$ cat src/rtl/g9_loader_pkg.sv
// Shared state encoding and framing constants for the G9 instruction-memory boot loader.
package g9_loader_pkg;

    typedef enum logic [2:0] {
        IDLE,
        LEN,
        DATA,
        WRITE,
        CHK,
        DONE,
        ERR
    } state_t;

    localparam int LEN_BYTES      = 2;
    localparam int BYTES_PER_WORD = 4;
    localparam int LEN_CNT_W      = $clog2(LEN_BYTES);
    localparam int BYTE_CNT_W     = $clog2(BYTES_PER_WORD);
    localparam int WORD_W         = 8 * BYTES_PER_WORD;

    // States in which a new load may be launched by start.
    function automatic logic is_start_state(input state_t s);
        return (s == IDLE) || (s == DONE) || (s == ERR);
    endfunction

endpackage

$ cat src/rtl/imem_loader_word_packer.sv
// Little-endian byte-to-word shift register: the first byte of a word ends up in bits [7:0].
module word_packer
    import g9_loader_pkg::*;
(
    input  logic              clk,
    input  logic              reset,
    input  logic              clear,
    input  logic              shift,
    input  logic              consume,
    input  logic [7:0]        data,
    output logic [WORD_W-1:0] word_next,
    output logic              last_byte,
    output logic              word_full
);

    logic [WORD_W-1:0]     word;
    logic [BYTE_CNT_W-1:0] count;

    // Bytes enter at the top and move down, so after a full word the oldest byte sits lowest.
    assign word_next = {data, word[WORD_W-1:8]};
    assign last_byte = (count == BYTE_CNT_W'(BYTES_PER_WORD - 1));

    always_ff @(posedge clk or negedge reset) begin
        if (!reset) begin
            word      <= '0;
            count     <= '0;
            word_full <= 1'b0;
        end else if (clear) begin
            word      <= '0;
            count     <= '0;
            word_full <= 1'b0;
        end else if (shift) begin
            word  <= word_next;
            count <= count + BYTE_CNT_W'(1);
            if (last_byte) begin
                word_full <= 1'b1;
            end
        end else if (consume) begin
            word_full <= 1'b0;
        end
    end

endmodule

$ cat src/rtl/imem_loader.sv
// Boot loader: byte stream (16-bit word count, then LE words) written into the G9 instruction memory.
// Define IMEM_LOADER_CHECKSUM_EN to require a trailing XOR checksum byte after the data.
module imem_loader
    import g9_loader_pkg::*;
#(
    parameter int size    = 32,
    parameter int MemSize = 512
) (
    input  logic            clk,
    input  logic            reset,
    input  logic            start,
    input  logic            in_valid,
    input  logic [7:0]      in_data,
    output logic            in_ready,
    output logic            wea,
    output logic [size-1:0] addra,
    output logic [size-1:0] dina,
    output logic            busy,
    output logic            done,
    output logic            error,
    output logic [15:0]     words_loaded
);

    localparam logic [15:0] MAX_WORDS = 16'(MemSize);

    state_t               state;
    logic [LEN_CNT_W-1:0] len_cnt;
    logic [7:0]           len_lo;
    logic [15:0]          word_count;
    logic [15:0]          index;
    logic [15:0]          index_next;
    logic [15:0]          len_value;
    logic                 take;
    logic                 start_load;
    logic                 pack_shift;
    logic                 pack_consume;
    logic                 last_byte;
    logic                 word_full;
    logic [WORD_W-1:0]    word_next;

    assign take         = in_valid && in_ready;
    assign start_load   = start && is_start_state(state);
    assign pack_shift   = take && (state == DATA);
    assign pack_consume = (state == WRITE);
    assign len_value    = {in_data, len_lo};
    assign index_next   = index + 16'd1;

    word_packer u_packer (
        .clk       (clk),
        .reset     (reset),
        .clear     (start_load),
        .shift     (pack_shift),
        .consume   (pack_consume),
        .data      (in_data),
        .word_next (word_next),
        .last_byte (last_byte),
        .word_full (word_full)
    );

`ifdef IMEM_LOADER_CHECKSUM_EN
    logic [7:0] csum;
    logic       csum_ok;

    // Running XOR over length and data bytes; the trailing byte itself is excluded.
    always_ff @(posedge clk or negedge reset) begin
        if (!reset) begin
            csum <= 8'h00;
        end else if (start_load) begin
            csum <= 8'h00;
        end else if (take && ((state == LEN) || (state == DATA))) begin
            csum <= csum ^ in_data;
        end
    end

    assign csum_ok = (csum == in_data);
`endif

    // All outputs are updated together with the state so they are glitch-free registers.
    always_ff @(posedge clk or negedge reset) begin
        if (!reset) begin
            state        <= IDLE;
            in_ready     <= 1'b0;
            wea          <= 1'b0;
            addra        <= '0;
            dina         <= '0;
            busy         <= 1'b0;
            done         <= 1'b0;
            error        <= 1'b0;
            words_loaded <= 16'd0;
            index        <= 16'd0;
            word_count   <= 16'd0;
            len_lo       <= 8'h00;
            len_cnt      <= '0;
        end else begin
            wea <= 1'b0;
            case (state)
                IDLE, DONE, ERR: begin
                    if (start) begin
                        state        <= LEN;
                        in_ready     <= 1'b1;
                        busy         <= 1'b1;
                        done         <= 1'b0;
                        error        <= 1'b0;
                        index        <= 16'd0;
                        words_loaded <= 16'd0;
                        len_cnt      <= '0;
                    end
                end
                LEN: begin
                    if (take) begin
                        if (len_cnt != LEN_CNT_W'(LEN_BYTES - 1)) begin
                            len_lo  <= in_data;
                            len_cnt <= len_cnt + LEN_CNT_W'(1);
                        end else begin
                            word_count <= len_value;
                            len_cnt    <= '0;
                            if (len_value > MAX_WORDS) begin
                                state    <= ERR;
                                in_ready <= 1'b0;
                                busy     <= 1'b0;
                                error    <= 1'b1;
                            end else if (len_value == 16'd0) begin
`ifdef IMEM_LOADER_CHECKSUM_EN
                                state <= CHK;
`else
                                state    <= DONE;
                                in_ready <= 1'b0;
                                busy     <= 1'b0;
                                done     <= 1'b1;
`endif
                            end else begin
                                state <= DATA;
                            end
                        end
                    end
                end
                DATA: begin
                    if (pack_shift && last_byte) begin
                        state    <= WRITE;
                        in_ready <= 1'b0;
                        wea      <= 1'b1;
                        addra    <= {{(size - 16){1'b0}}, index};
                        dina     <= size'(word_next);
                    end
                end
                WRITE: begin
                    if (word_full) begin
                        index        <= index_next;
                        words_loaded <= index_next;
                    end
                    if (index_next == word_count) begin
`ifdef IMEM_LOADER_CHECKSUM_EN
                        state    <= CHK;
                        in_ready <= 1'b1;
`else
                        state <= DONE;
                        busy  <= 1'b0;
                        done  <= 1'b1;
`endif
                    end else begin
                        state    <= DATA;
                        in_ready <= 1'b1;
                    end
                end
`ifdef IMEM_LOADER_CHECKSUM_EN
                CHK: begin
                    if (take) begin
                        in_ready <= 1'b0;
                        busy     <= 1'b0;
                        if (csum_ok) begin
                            state <= DONE;
                            done  <= 1'b1;
                        end else begin
                            state <= ERR;
                            error <= 1'b1;
                        end
                    end
                end
`endif
                default: begin
                    state    <= IDLE;
                    in_ready <= 1'b0;
                    busy     <= 1'b0;
                end
            endcase
        end
    end

endmodule

$ cat config.mk
export PLATFORM = asap7
export DESIGN_NAME = imem_loader
export DESIGN_NICKNAME = d
export VERILOG_FILES = /design/src/rtl/g9_loader_pkg.sv /design/src/rtl/imem_loader_word_packer.sv /design/src/rtl/imem_loader.sv
export SDC_FILE = /design/constraint.sdc
export NUM_CORES = 1
export LEC_CHECK = 0
export CORE_AREA = 2 2 14.9 15.1
export CORNER = TC
export CTS_CLUSTER_SIZE = 16
export DETAILED_ROUTE_END_ITERATION = 6
export DIE_AREA = 0 0 16.9 17.1
export DONT_BUFFER_PORTS = 1
export PLACE_DENSITY = 0.74
export SLEW_MARGIN = 20
export SYNTH_ARGS = -nofsm -noshare
export SYNTH_HDL_FRONTEND = slang
export SYNTH_SLANG_ARGS = --single-unit
$ cat constraint.sdc
# times in ps, capacitances in fF
create_clock -name clk -period 380 [get_ports clk]
set_clock_uncertainty 15 [all_clocks]
set_input_delay 0 -clock clk [delete_from_list [all_inputs] [get_ports clk]]
set_output_delay 0 -clock clk [all_outputs]
set_load 0.5 [all_outputs]
==> out/metrics.yaml, run 1 <==
tightest_slew_ps: 256
synth_cell_types: 33
synth.yosys.seq_area_share_pct: 50.5
m4_length_um: 263
path_max_fanout: 5
multi_input_area_um2: 38.2
ant_nets: 0
n_fill_cell: 819
worstReg2RegStart: "index[4]"
path_class: "reg2reg"
final_cell_mix: "DFFASRHQNx1, TIEHIx1, INVx1, NAND2x1, BUFx2"
crit_top_cell: "OR4x1"
wire_per_inst_um: 2.12
cts_max_level: 4
routed-via-count: 6542
wl_m2_um: 715
synthArstFlopShare_pct: 100
syn-cell-area_um2: 93.2
fmax_ghz: 2.62
cp_slowest_cell: "DFFASRHQNx1"
place.port_buffers: 0
syn_inst: 644
clkSinkCount: 124
clk_latency_ps: 84
reg2regPathDepth: 7
dp_cells: 856
arrival_ps: 428
clockBufferDepth: 2
fin_cells: 965
initial_core_util_pct: 57.4
routed_wl_um: 2050
grt_pass1_wl_um: 3200
cellPowerDensity_nw_per_um2: 16400
slowest_delay_ps: 71
p_leak_nw: 79.0
grt_max_degree: 125
fp.dieH_um: 17.1
violations: "setup timing"
rows: 47
endpoint: "busy"
drive_gt1_share_pct: 33.2
post-place-ws_ps: -7.77
io_pins: 97
dieArea_um2: 289
rr_endpoint: "busy"
period_needed_ps: 382
min_path_type: "in2reg"
crit_buf_inv: 0
timing.slew.headroom_pct: 20.1
numCtsBuffers: 17
outcome: "complete, but fails checks"
groute.usage.overall_pct: 8.61
hpwl_um: 1410
rsz0062_at_grt: "true"
r2r_slack_ps: -2
vias_per_cell: 6.78
fin_area_um2: 112
synth_warnings: 1
path_cells: "OR5x2 -> OR4x1 -> OR2x2 -> XNOR2x1 -> OR4x1 -> OR4x1 -> AOI221x1"
slew_viol_final: 0
area_growth_pct: 20.3
setup_viol: 1
hold_viol_final: 0
crit_family: "simple AND/OR/NAND/NOR gates"
vdd_drop_max_mv: 3.91
synth_flop_cell: "DFFASRHQNx1"
dr.pass1.iters: 4
cp.required_ps: 426
overflow: 0
path_clk_slew_ps: 14
wl_m3_um: 996
grt_pass1_vias: 5994
drv_cap: 0
nNetsFinal: 871
place_congestion: 0.594
finalWorstSetupSlack_ps: -1.61
die-width_um: 16.9
synth_seq_cells: 124
cts_tree: "done"
crit_cells: 7
postPlaceCellArea_um2: 101
dr.first_iter.drc_count: 163
cts_root_buf: "BUFx4"
cp-start-kind: "flip-flop"
core_area_um2: 162
avgSynthCellArea_um2: 0.145
seqCellArea_um2: 47.0
final.period_utilization_pct: 100
setup.worst_path.end_class: "flip-flop"
drc: 0
crit_start: "index[4]"
antennaDiodeCount: 0
routing by layer:
| layer | global-route usage, % | vias to the layer above | share of wire (%) |
|---|---|---|---|
| M5 | 2.75 | 0 | 3.5 |
| M2 | 19.3 | 3633 | 35 |
| M3 | 16.8 | 472 | 49 |
| M7 | 0 | - | 0 |
| M1 | - | 2358 | - |
| M6 | 0 | 0 | 0 |
| M4 | 3.46 | 79 | 13 |
registers in the layout (all words and copies together) (netlist names):
name and count:
u_packer.word 24, index 16, u_packer.count 2, len_lo 8, len_cnt 1, word_count 16, u_packer.word_full 1, error 1
busy 1, done 1, wea 1, state 3, dina 32, addra 16, in_ready 1
report_power, final:
group	internal (mW)	switching [mW]	total [mW]
combinational	0.387	0.321	0.708
clock	0.244	0.162	0.406
sequential	0.604	0.123	0.727
total	1.24	0.606	1.84
cells in the mapped netlist, types with 2 or more instances:
master / instances / area, um2
OA211x2: 28 / 3.27
AND2x2: 21 / 1.84
OR5x1: 4 / 0.467
NAND2x1: 80 / 7.00
AO21x1: 40 / 3.50
OAI21x1: 5 / 0.583
NAND3x1: 3 / 0.481
NOR2x1: 27 / 2.36
AND4x1: 6 / 0.612
BUFx6f: 2 / 0.292
XOR2x2: 5 / 0.802
DFFASRHQNx1: 124 / 47.0
BUFx2: 48 / 3.50
OA21x2: 55 / 5.61
AO32x1: 8 / 0.933
OR2x2: 14 / 1.22
OR4x1: 7 / 0.714
AND3x1: 14 / 1.22
XNOR2x1: 2 / 0.350
OR3x1: 12 / 1.05
INVx1: 96 / 4.20
AOI21x1: 11 / 1.28
XNOR2x2: 22 / 3.53
worst min-delay path by stage:
stage | from | endpoint | slack, ps | cells after the start
3_3_place_gp | reset | dina[4] | -31 | 0
6_report | in_valid | len_cnt | 4 | 7
5_1_grt | in_valid | len_cnt | 2 | 7
3_5_place_dp | reset | dina[4] | -31 | 0
2_1_floorplan | reset | addra[0] | -36 | 0
4_1_cts | in_valid | len_cnt | 0.8 | 7
worst min-delay path: stages:
cell     delay [ps]
BUFx2            13
BUFx2            17
BUFx2            16
AND2x2           21
BUFx2            19
AOI21x1           8
AO21x1           20
area by class of cell:
cell class	count	share of cell area (%)
Clock inverter	8	0.611
Tap cell	94	2.45
Inverter	96	3.75
Sequential cell	124	41.9
Timing Repair Buffer	108	7.82
Multi-Input combinational cell	372	34.1
Clock buffer	23	3.90
Tie cell	140	5.46
kinds of logic after synthesis:
group / Yosys count / synth area share [%]
buffers and inverters: 146 / 8.58
xor gates and xnor gates: 29 / 5.02
other: 2 / 0.0939
and+or+nand+nor: 191 / 18.7
AOI/OAI and AO/OA: 152 / 17.2
DFF: 124 / 50.5
through the flow:
step | utilization, % | hold slack, ps | TNS, ps | power, mW
final | 69.0 | 3.58 | -1.61 | 1.84
after global routing | 69.0 | 2.25 | -5.13 | 1.91
after CTS | 68.9 | 0.789 | -0.265 | 1.84
after detailed placement | 62.1 | -30.9 | -8.66 | 1.39
after global placement | 62.1 | -30.8 | -5.62 | 1.38
after floorplan | - | -36.2 | -38.7 | 1.30
timing repair:
item                                   in CTS  in global routing
endpoints found under the hold margin     207                  2
setup buffers                               2                  1
pin swaps                                  12                  1
hold buffers                               74                  1
cloned                                      0                  0
setup endpoints to repair                   2                  6
Power figures use the tool's default switching activity.
==> inputs of run 2 (changes only) <==
Settings changed: CORE_AREA 2 2 14.9 15.1 to 2 2 17.4 17.6, DIE_AREA 0 0 16.9 17.1 to 0 0 19.4 19.6, PLACE_DENSITY 0.74 to 0.55.
==> out/metrics.yaml, run 2 (synthesis results as in run 1) <==
internal_power_mw: 1.22
post-place-ws_ps: -7.96
switching_power_mw: 0.626
path_clk_slew_ps: 16
setup_viol: 0
outcome: "complete, but fails checks"
setup.worst_path.end_class: "flip-flop"
violations: "slew limit"
timing.slew.headroom_pct: -16.2
dieArea_um2: 380
top_regs: "dina x32, u_packer.word x24"
slowest_delay_ps: 70
finalWorstSetupSlack_ps: 2.02
routed-via-count: 6444
slew_viol_final: 46
seq_power_share_pct: 39.1
rr_endpoint: "state[0]"
wire_per_inst_um: 2.12
power_frac_comb_pct: 38.7
multi_input_area_um2: 38.2
cp_slowest_cell: "DFFASRHQNx1"
arrival_ps: 428
regMostFlops: "dina"
drc: 0
r2r_slack_ps: 2
min_path_type: "in2reg"
cp-start-kind: "flip-flop"
final.period_utilization_pct: 99.5
crit_top_cell: "OR4x1"
antennaDiodeCount: 0
rsz0062_at_grt: "true"
cellPowerDensity_nw_per_um2: 16200
cp.required_ps: 430
p_clk_share_pct: 22.2
dr.pass1.iters: 4
area_growth_pct: 22.4
routed_wl_um: 2100
worstReg2RegStart: "index[4]"
fp.dieH_um: 19.6
nNetsFinal: 879
initial_core_util_pct: 39.5
path_class: "reg2reg"
tightest_slew_ps: 372
cts_max_level: 4
p_leak_nw: 81.2
reg2regPathDepth: 7
core_area_um2: 236
ant_nets: 0
io_pins: 97
cts_tree: "done"
min_from: "in_valid"
place_congestion: 0.578
hold_slack_ps: 1.81
die-width_um: 19.4
rows: 57
seqCellArea_um2: 47.0
clkSinkCount: 124
drv_cap: 0
grt_pass1_vias: 5984
groute.usage.overall_pct: 6.71
n_fill_cell: 1226
crit_family: "simple AND/OR/NAND/NOR gates"
cts_root_buf: "BUFx4"
hold_viol_final: 0
postLayoutCoreUtil_pct: 48.3
place.port_buffers: 0
wl_m3_um: 979
dr.first_iter.drc_count: 149
drive_gt1_share_pct: 33.9
largest_reg_flops: 32
crit_buf_inv: 0
numCtsBuffers: 17
period_needed_ps: 378
fmax_ghz: 2.65
path_cells: "OR5x2 -> OR4x1 -> OR2x2 -> XNOR2x1 -> OR4x1 -> NOR2x2 -> OA211x2"
clockBufferDepth: 2
overflow: 0
sw_frac_of_total_pct: 33.8
final_cell_mix: "DFFASRHQNx1, TIEHIx1, INVx1, NAND2x1, BUFx2"
holdPathStages: 7
hpwl_um: 1460
grt_pass1_wl_um: 3280
m4_length_um: 203
tns_ps: 0
min_to: "len_cnt"
wl_m2_um: 860
p_total_mw: 1.85
vdd_drop_max_mv: 4.07
clk_latency_ps: 85
vias_per_cell: 6.48
grt_max_degree: 125
path_max_fanout: 6
[run 2: cell count changes in the layout (fill, tap and decap cells not counted)]
cell / previous run / this run
BUFx2: 74 / 76
BUFx8: 5 / 2
INVx6: 0 / 3
CKINVDCx5p33: 0 / 1
BUFx3: 29 / 35
BUFx4f: 1 / 0
INVx5: 2 / 3
CKINVDCx6p67: 0 / 1
BUFx6f: 3 / 2
BUFx24: 0 / 1
INVx4: 3 / 2
[run 2: power by group through the flow]
stage	clock, mW	sequential [mW]	combinational [mW]
6_report	0.411	0.724	0.717
5_1_grt	0.428	0.736	0.761
4_1_cts	0.414	0.725	0.720
3_5_place_dp	0	0.732	0.662
3_3_place_gp	0	0.732	0.655
2_1_floorplan	0	0.714	0.590
[run 2: repair_timing]
item                                    CTS  global route
setup buffers                             1             3
endpoints found under the setup margin    4             3
hold endpoints to repair                207             2
pin swaps                                 0            12
hold buffers                             77             1
[run 2: final cells by class]
class                      instances  area share, %
sequential                       124           41.2
multi-input combinational        372           33.5
timing repair buffer             116           8.49
tie                              140           5.37
inverter                          96           3.68
clock buffer                      19           3.31
tap                              114           2.92
clock inverter                    13           1.51
[run 2: metal layers]
metal / GRT usage [%] / share of wire, %
M6: 0 / 0
M7: 0 / 0
M4: 2.75 / 9.6
M5: 2.03 / 2.9
M2: 15.6 / 41
M3: 12.6 / 47
[run 2: worst max path at each step]
stage / from / end / depth (start not counted)
floorplan: index[1] / state[0] / 8
global placement: index[3] / state[0] / 7
detailed placement: index[3] / state[0] / 7
CTS: index[4] / busy / 7
global route: index[4] / state[0] / 7
finish: index[4] / state[0] / 7
[run 2: tightest hold or removal path, stage by stage]
cell     delay (ps)
BUFx2            13
BUFx2            17
BUFx2            16
AND2x2           22
BUFx2            20
AOI21x1           8
AO21x1           19
[run 2: metrics by stage]
| step | instances | cell area (um2) |
|---|---|---|
| floorplan | 782 | 99.2 |
| global placement | 880 | 102 |
| detailed placement | 880 | 102 |
| CTS | 990 | 114 |
| global route | 994 | 114 |
| finish | 994 | 114 |
==> inputs of run 3 (changes only) <==
Settings changed: HOLD_SLACK_MARGIN from default to 2.0.
==> out/metrics.yaml, run 3 (synthesis results as in run 1) <==
dr.first_iter.drc_count: 143
regMostFlops: "dina"
min_path_type: "in2async"
hpwl_um: 1460
core_area_um2: 236
cp_slowest_cell: "DFFASRHQNx1"
crit_family: "simple AND/OR/NAND/NOR gates"
clk_latency_ps: 85
setup_viol: 0
cellPowerDensity_nw_per_um2: 16200
cts_max_level: 4
cts_root_buf: "BUFx4"
drive_gt1_share_pct: 34.1
cts_tree: "done"
slowest_delay_ps: 70
worstReg2RegStart: "index[4]"
vias_per_cell: 6.48
clkSinkCount: 124
tightest_slew_ps: 399
vdd_drop_max_mv: 4.07
antennaDiodeCount: 0
numCtsBuffers: 17
drc: 0
rows: 57
period_needed_ps: 378
grt_pass1_vias: 5983
path_max_fanout: 6
reg2regPathDepth: 7
outcome: "complete, but fails checks"
nNetsFinal: 882
path_clk_slew_ps: 16
crit_buf_inv: 0
final_cell_mix: "DFFASRHQNx1, TIEHIx1, INVx1, NAND2x1, BUFx2"
fin_area_um2: 114
crit_top_cell: "OR4x1"
routed_wl_um: 2100
routed-via-count: 6456
dr.pass1.iters: 4
dp_cells: 880
finalWorstSetupSlack_ps: 1.91
initial_core_util_pct: 39.5
hold_viol_final: 0
groute.usage.overall_pct: 6.71
place_congestion: 0.578
cp-start-kind: "flip-flop"
dieArea_um2: 380
final.period_utilization_pct: 99.5
arrival_ps: 428
io_pins: 97
rr_endpoint: "state[0]"
path_cells: "OR5x2 -> OR4x1 -> OR2x2 -> XNOR2x2 -> OR4x1 -> NOR2x2 -> OA211x2"
ant_nets: 0
grt_max_degree: 125
fp.dieH_um: 19.6
fmax_ghz: 2.64
area_growth_pct: 22.6
largest_reg_flops: 32
grt_pass1_wl_um: 3280
n_fill_cell: 1225
r2r_slack_ps: 2
crit_start: "index[4]"
crit_cells: 7
timing.slew.headroom_pct: -24.7
rsz0062_at_grt: "true"
wire_per_inst_um: 2.11
top_regs: "dina x32, u_packer.word x24"
endpoint: "state[0]"
slew_viol_final: 70
drv_cap: 0
overflow: 0
clockBufferDepth: 2
cp.required_ps: 430
die-width_um: 19.4
place.port_buffers: 0
fin_cells: 997
postPlaceCellArea_um2: 102
path_class: "reg2reg"
p_leak_nw: 81.4
violations: "slew limit"
setup.worst_path.end_class: "flip-flop"
post-place-ws_ps: -7.96
==> run 3: report_power, final <==
group	internal, mW	switching [mW]
clock	0.226	0.184
combinational	0.396	0.321
sequential	0.604	0.120
==> run 3: cell type report <==
cell class | count | area, um2 | area share [%]
clock buffer | 19 | 3.78 | 3.31
clock inverter | 13 | 1.72 | 1.51
inverter | 96 | 4.20 | 3.68
multi-input combinational | 372 | 38.2 | 33.4
sequential | 124 | 47.0 | 41.1
tap | 114 | 3.32 | 2.91
tie | 140 | 6.12 | 5.36
timing repair buffer | 119 | 9.90 | 8.67
==> run 3: worst min path at each step <==
stage | startpoint | endpoint | slack [ps] | depth (start not counted)
after floorplan | reset | addra[0] | -36 | 0
after global placement | reset | addra[4] | -32 | 0
after detailed placement | reset | addra[4] | -31 | 0
after CTS | in_valid | len_cnt | 2 | 7
after global routing | in_data[7] | dina[31] | 4 | 6
final | reset | addra[7] | 6 | 7
==> run 3: metal layers <==
| metal | vias up | wire, um | track usage [%] |
|---|---|---|---|
| M1 | 2381 | - | - |
| M2 | 3646 | 852 | 15.6 |
| M3 | 368 | 983 | 12.6 |
| M4 | 61 | 208 | 2.82 |
| M5 | 0 | 57 | 1.98 |
| M6 | 0 | 0 | 0 |
| M7 | - | 0 | 0 |
==> run 3: through the flow <==
step	power, mW	TNS, ps	hold slack (ps)	utilization [%]
after floorplan	1.30	-38.7	-36.2	-
after global placement	1.39	-3.61	-31.6	43.3
after detailed placement	1.39	-9.69	-31.4	43.3
after CTS	1.86	-0.0427	2.10	48.2
after global routing	1.93	-13.0	4.22	48.4
final	1.85	0	5.71	48.4
==> run 3: tightest hold or removal path: stages <==
cell and delay (ps):
BUFx2 13, BUFx2 16, BUFx2 15, BUFx2 16, BUFx8 20, BUFx2 17, BUFx8 41
==> run 3: repair_timing <==
action / CTS / global route
hold buffers: 79 / 2
setup buffers: 1 / 3
hold endpoints to repair: 207 / 6
pin swaps: 0 / 12
endpoints found under the setup margin: 4 / 3
gates cloned: 0 / 0
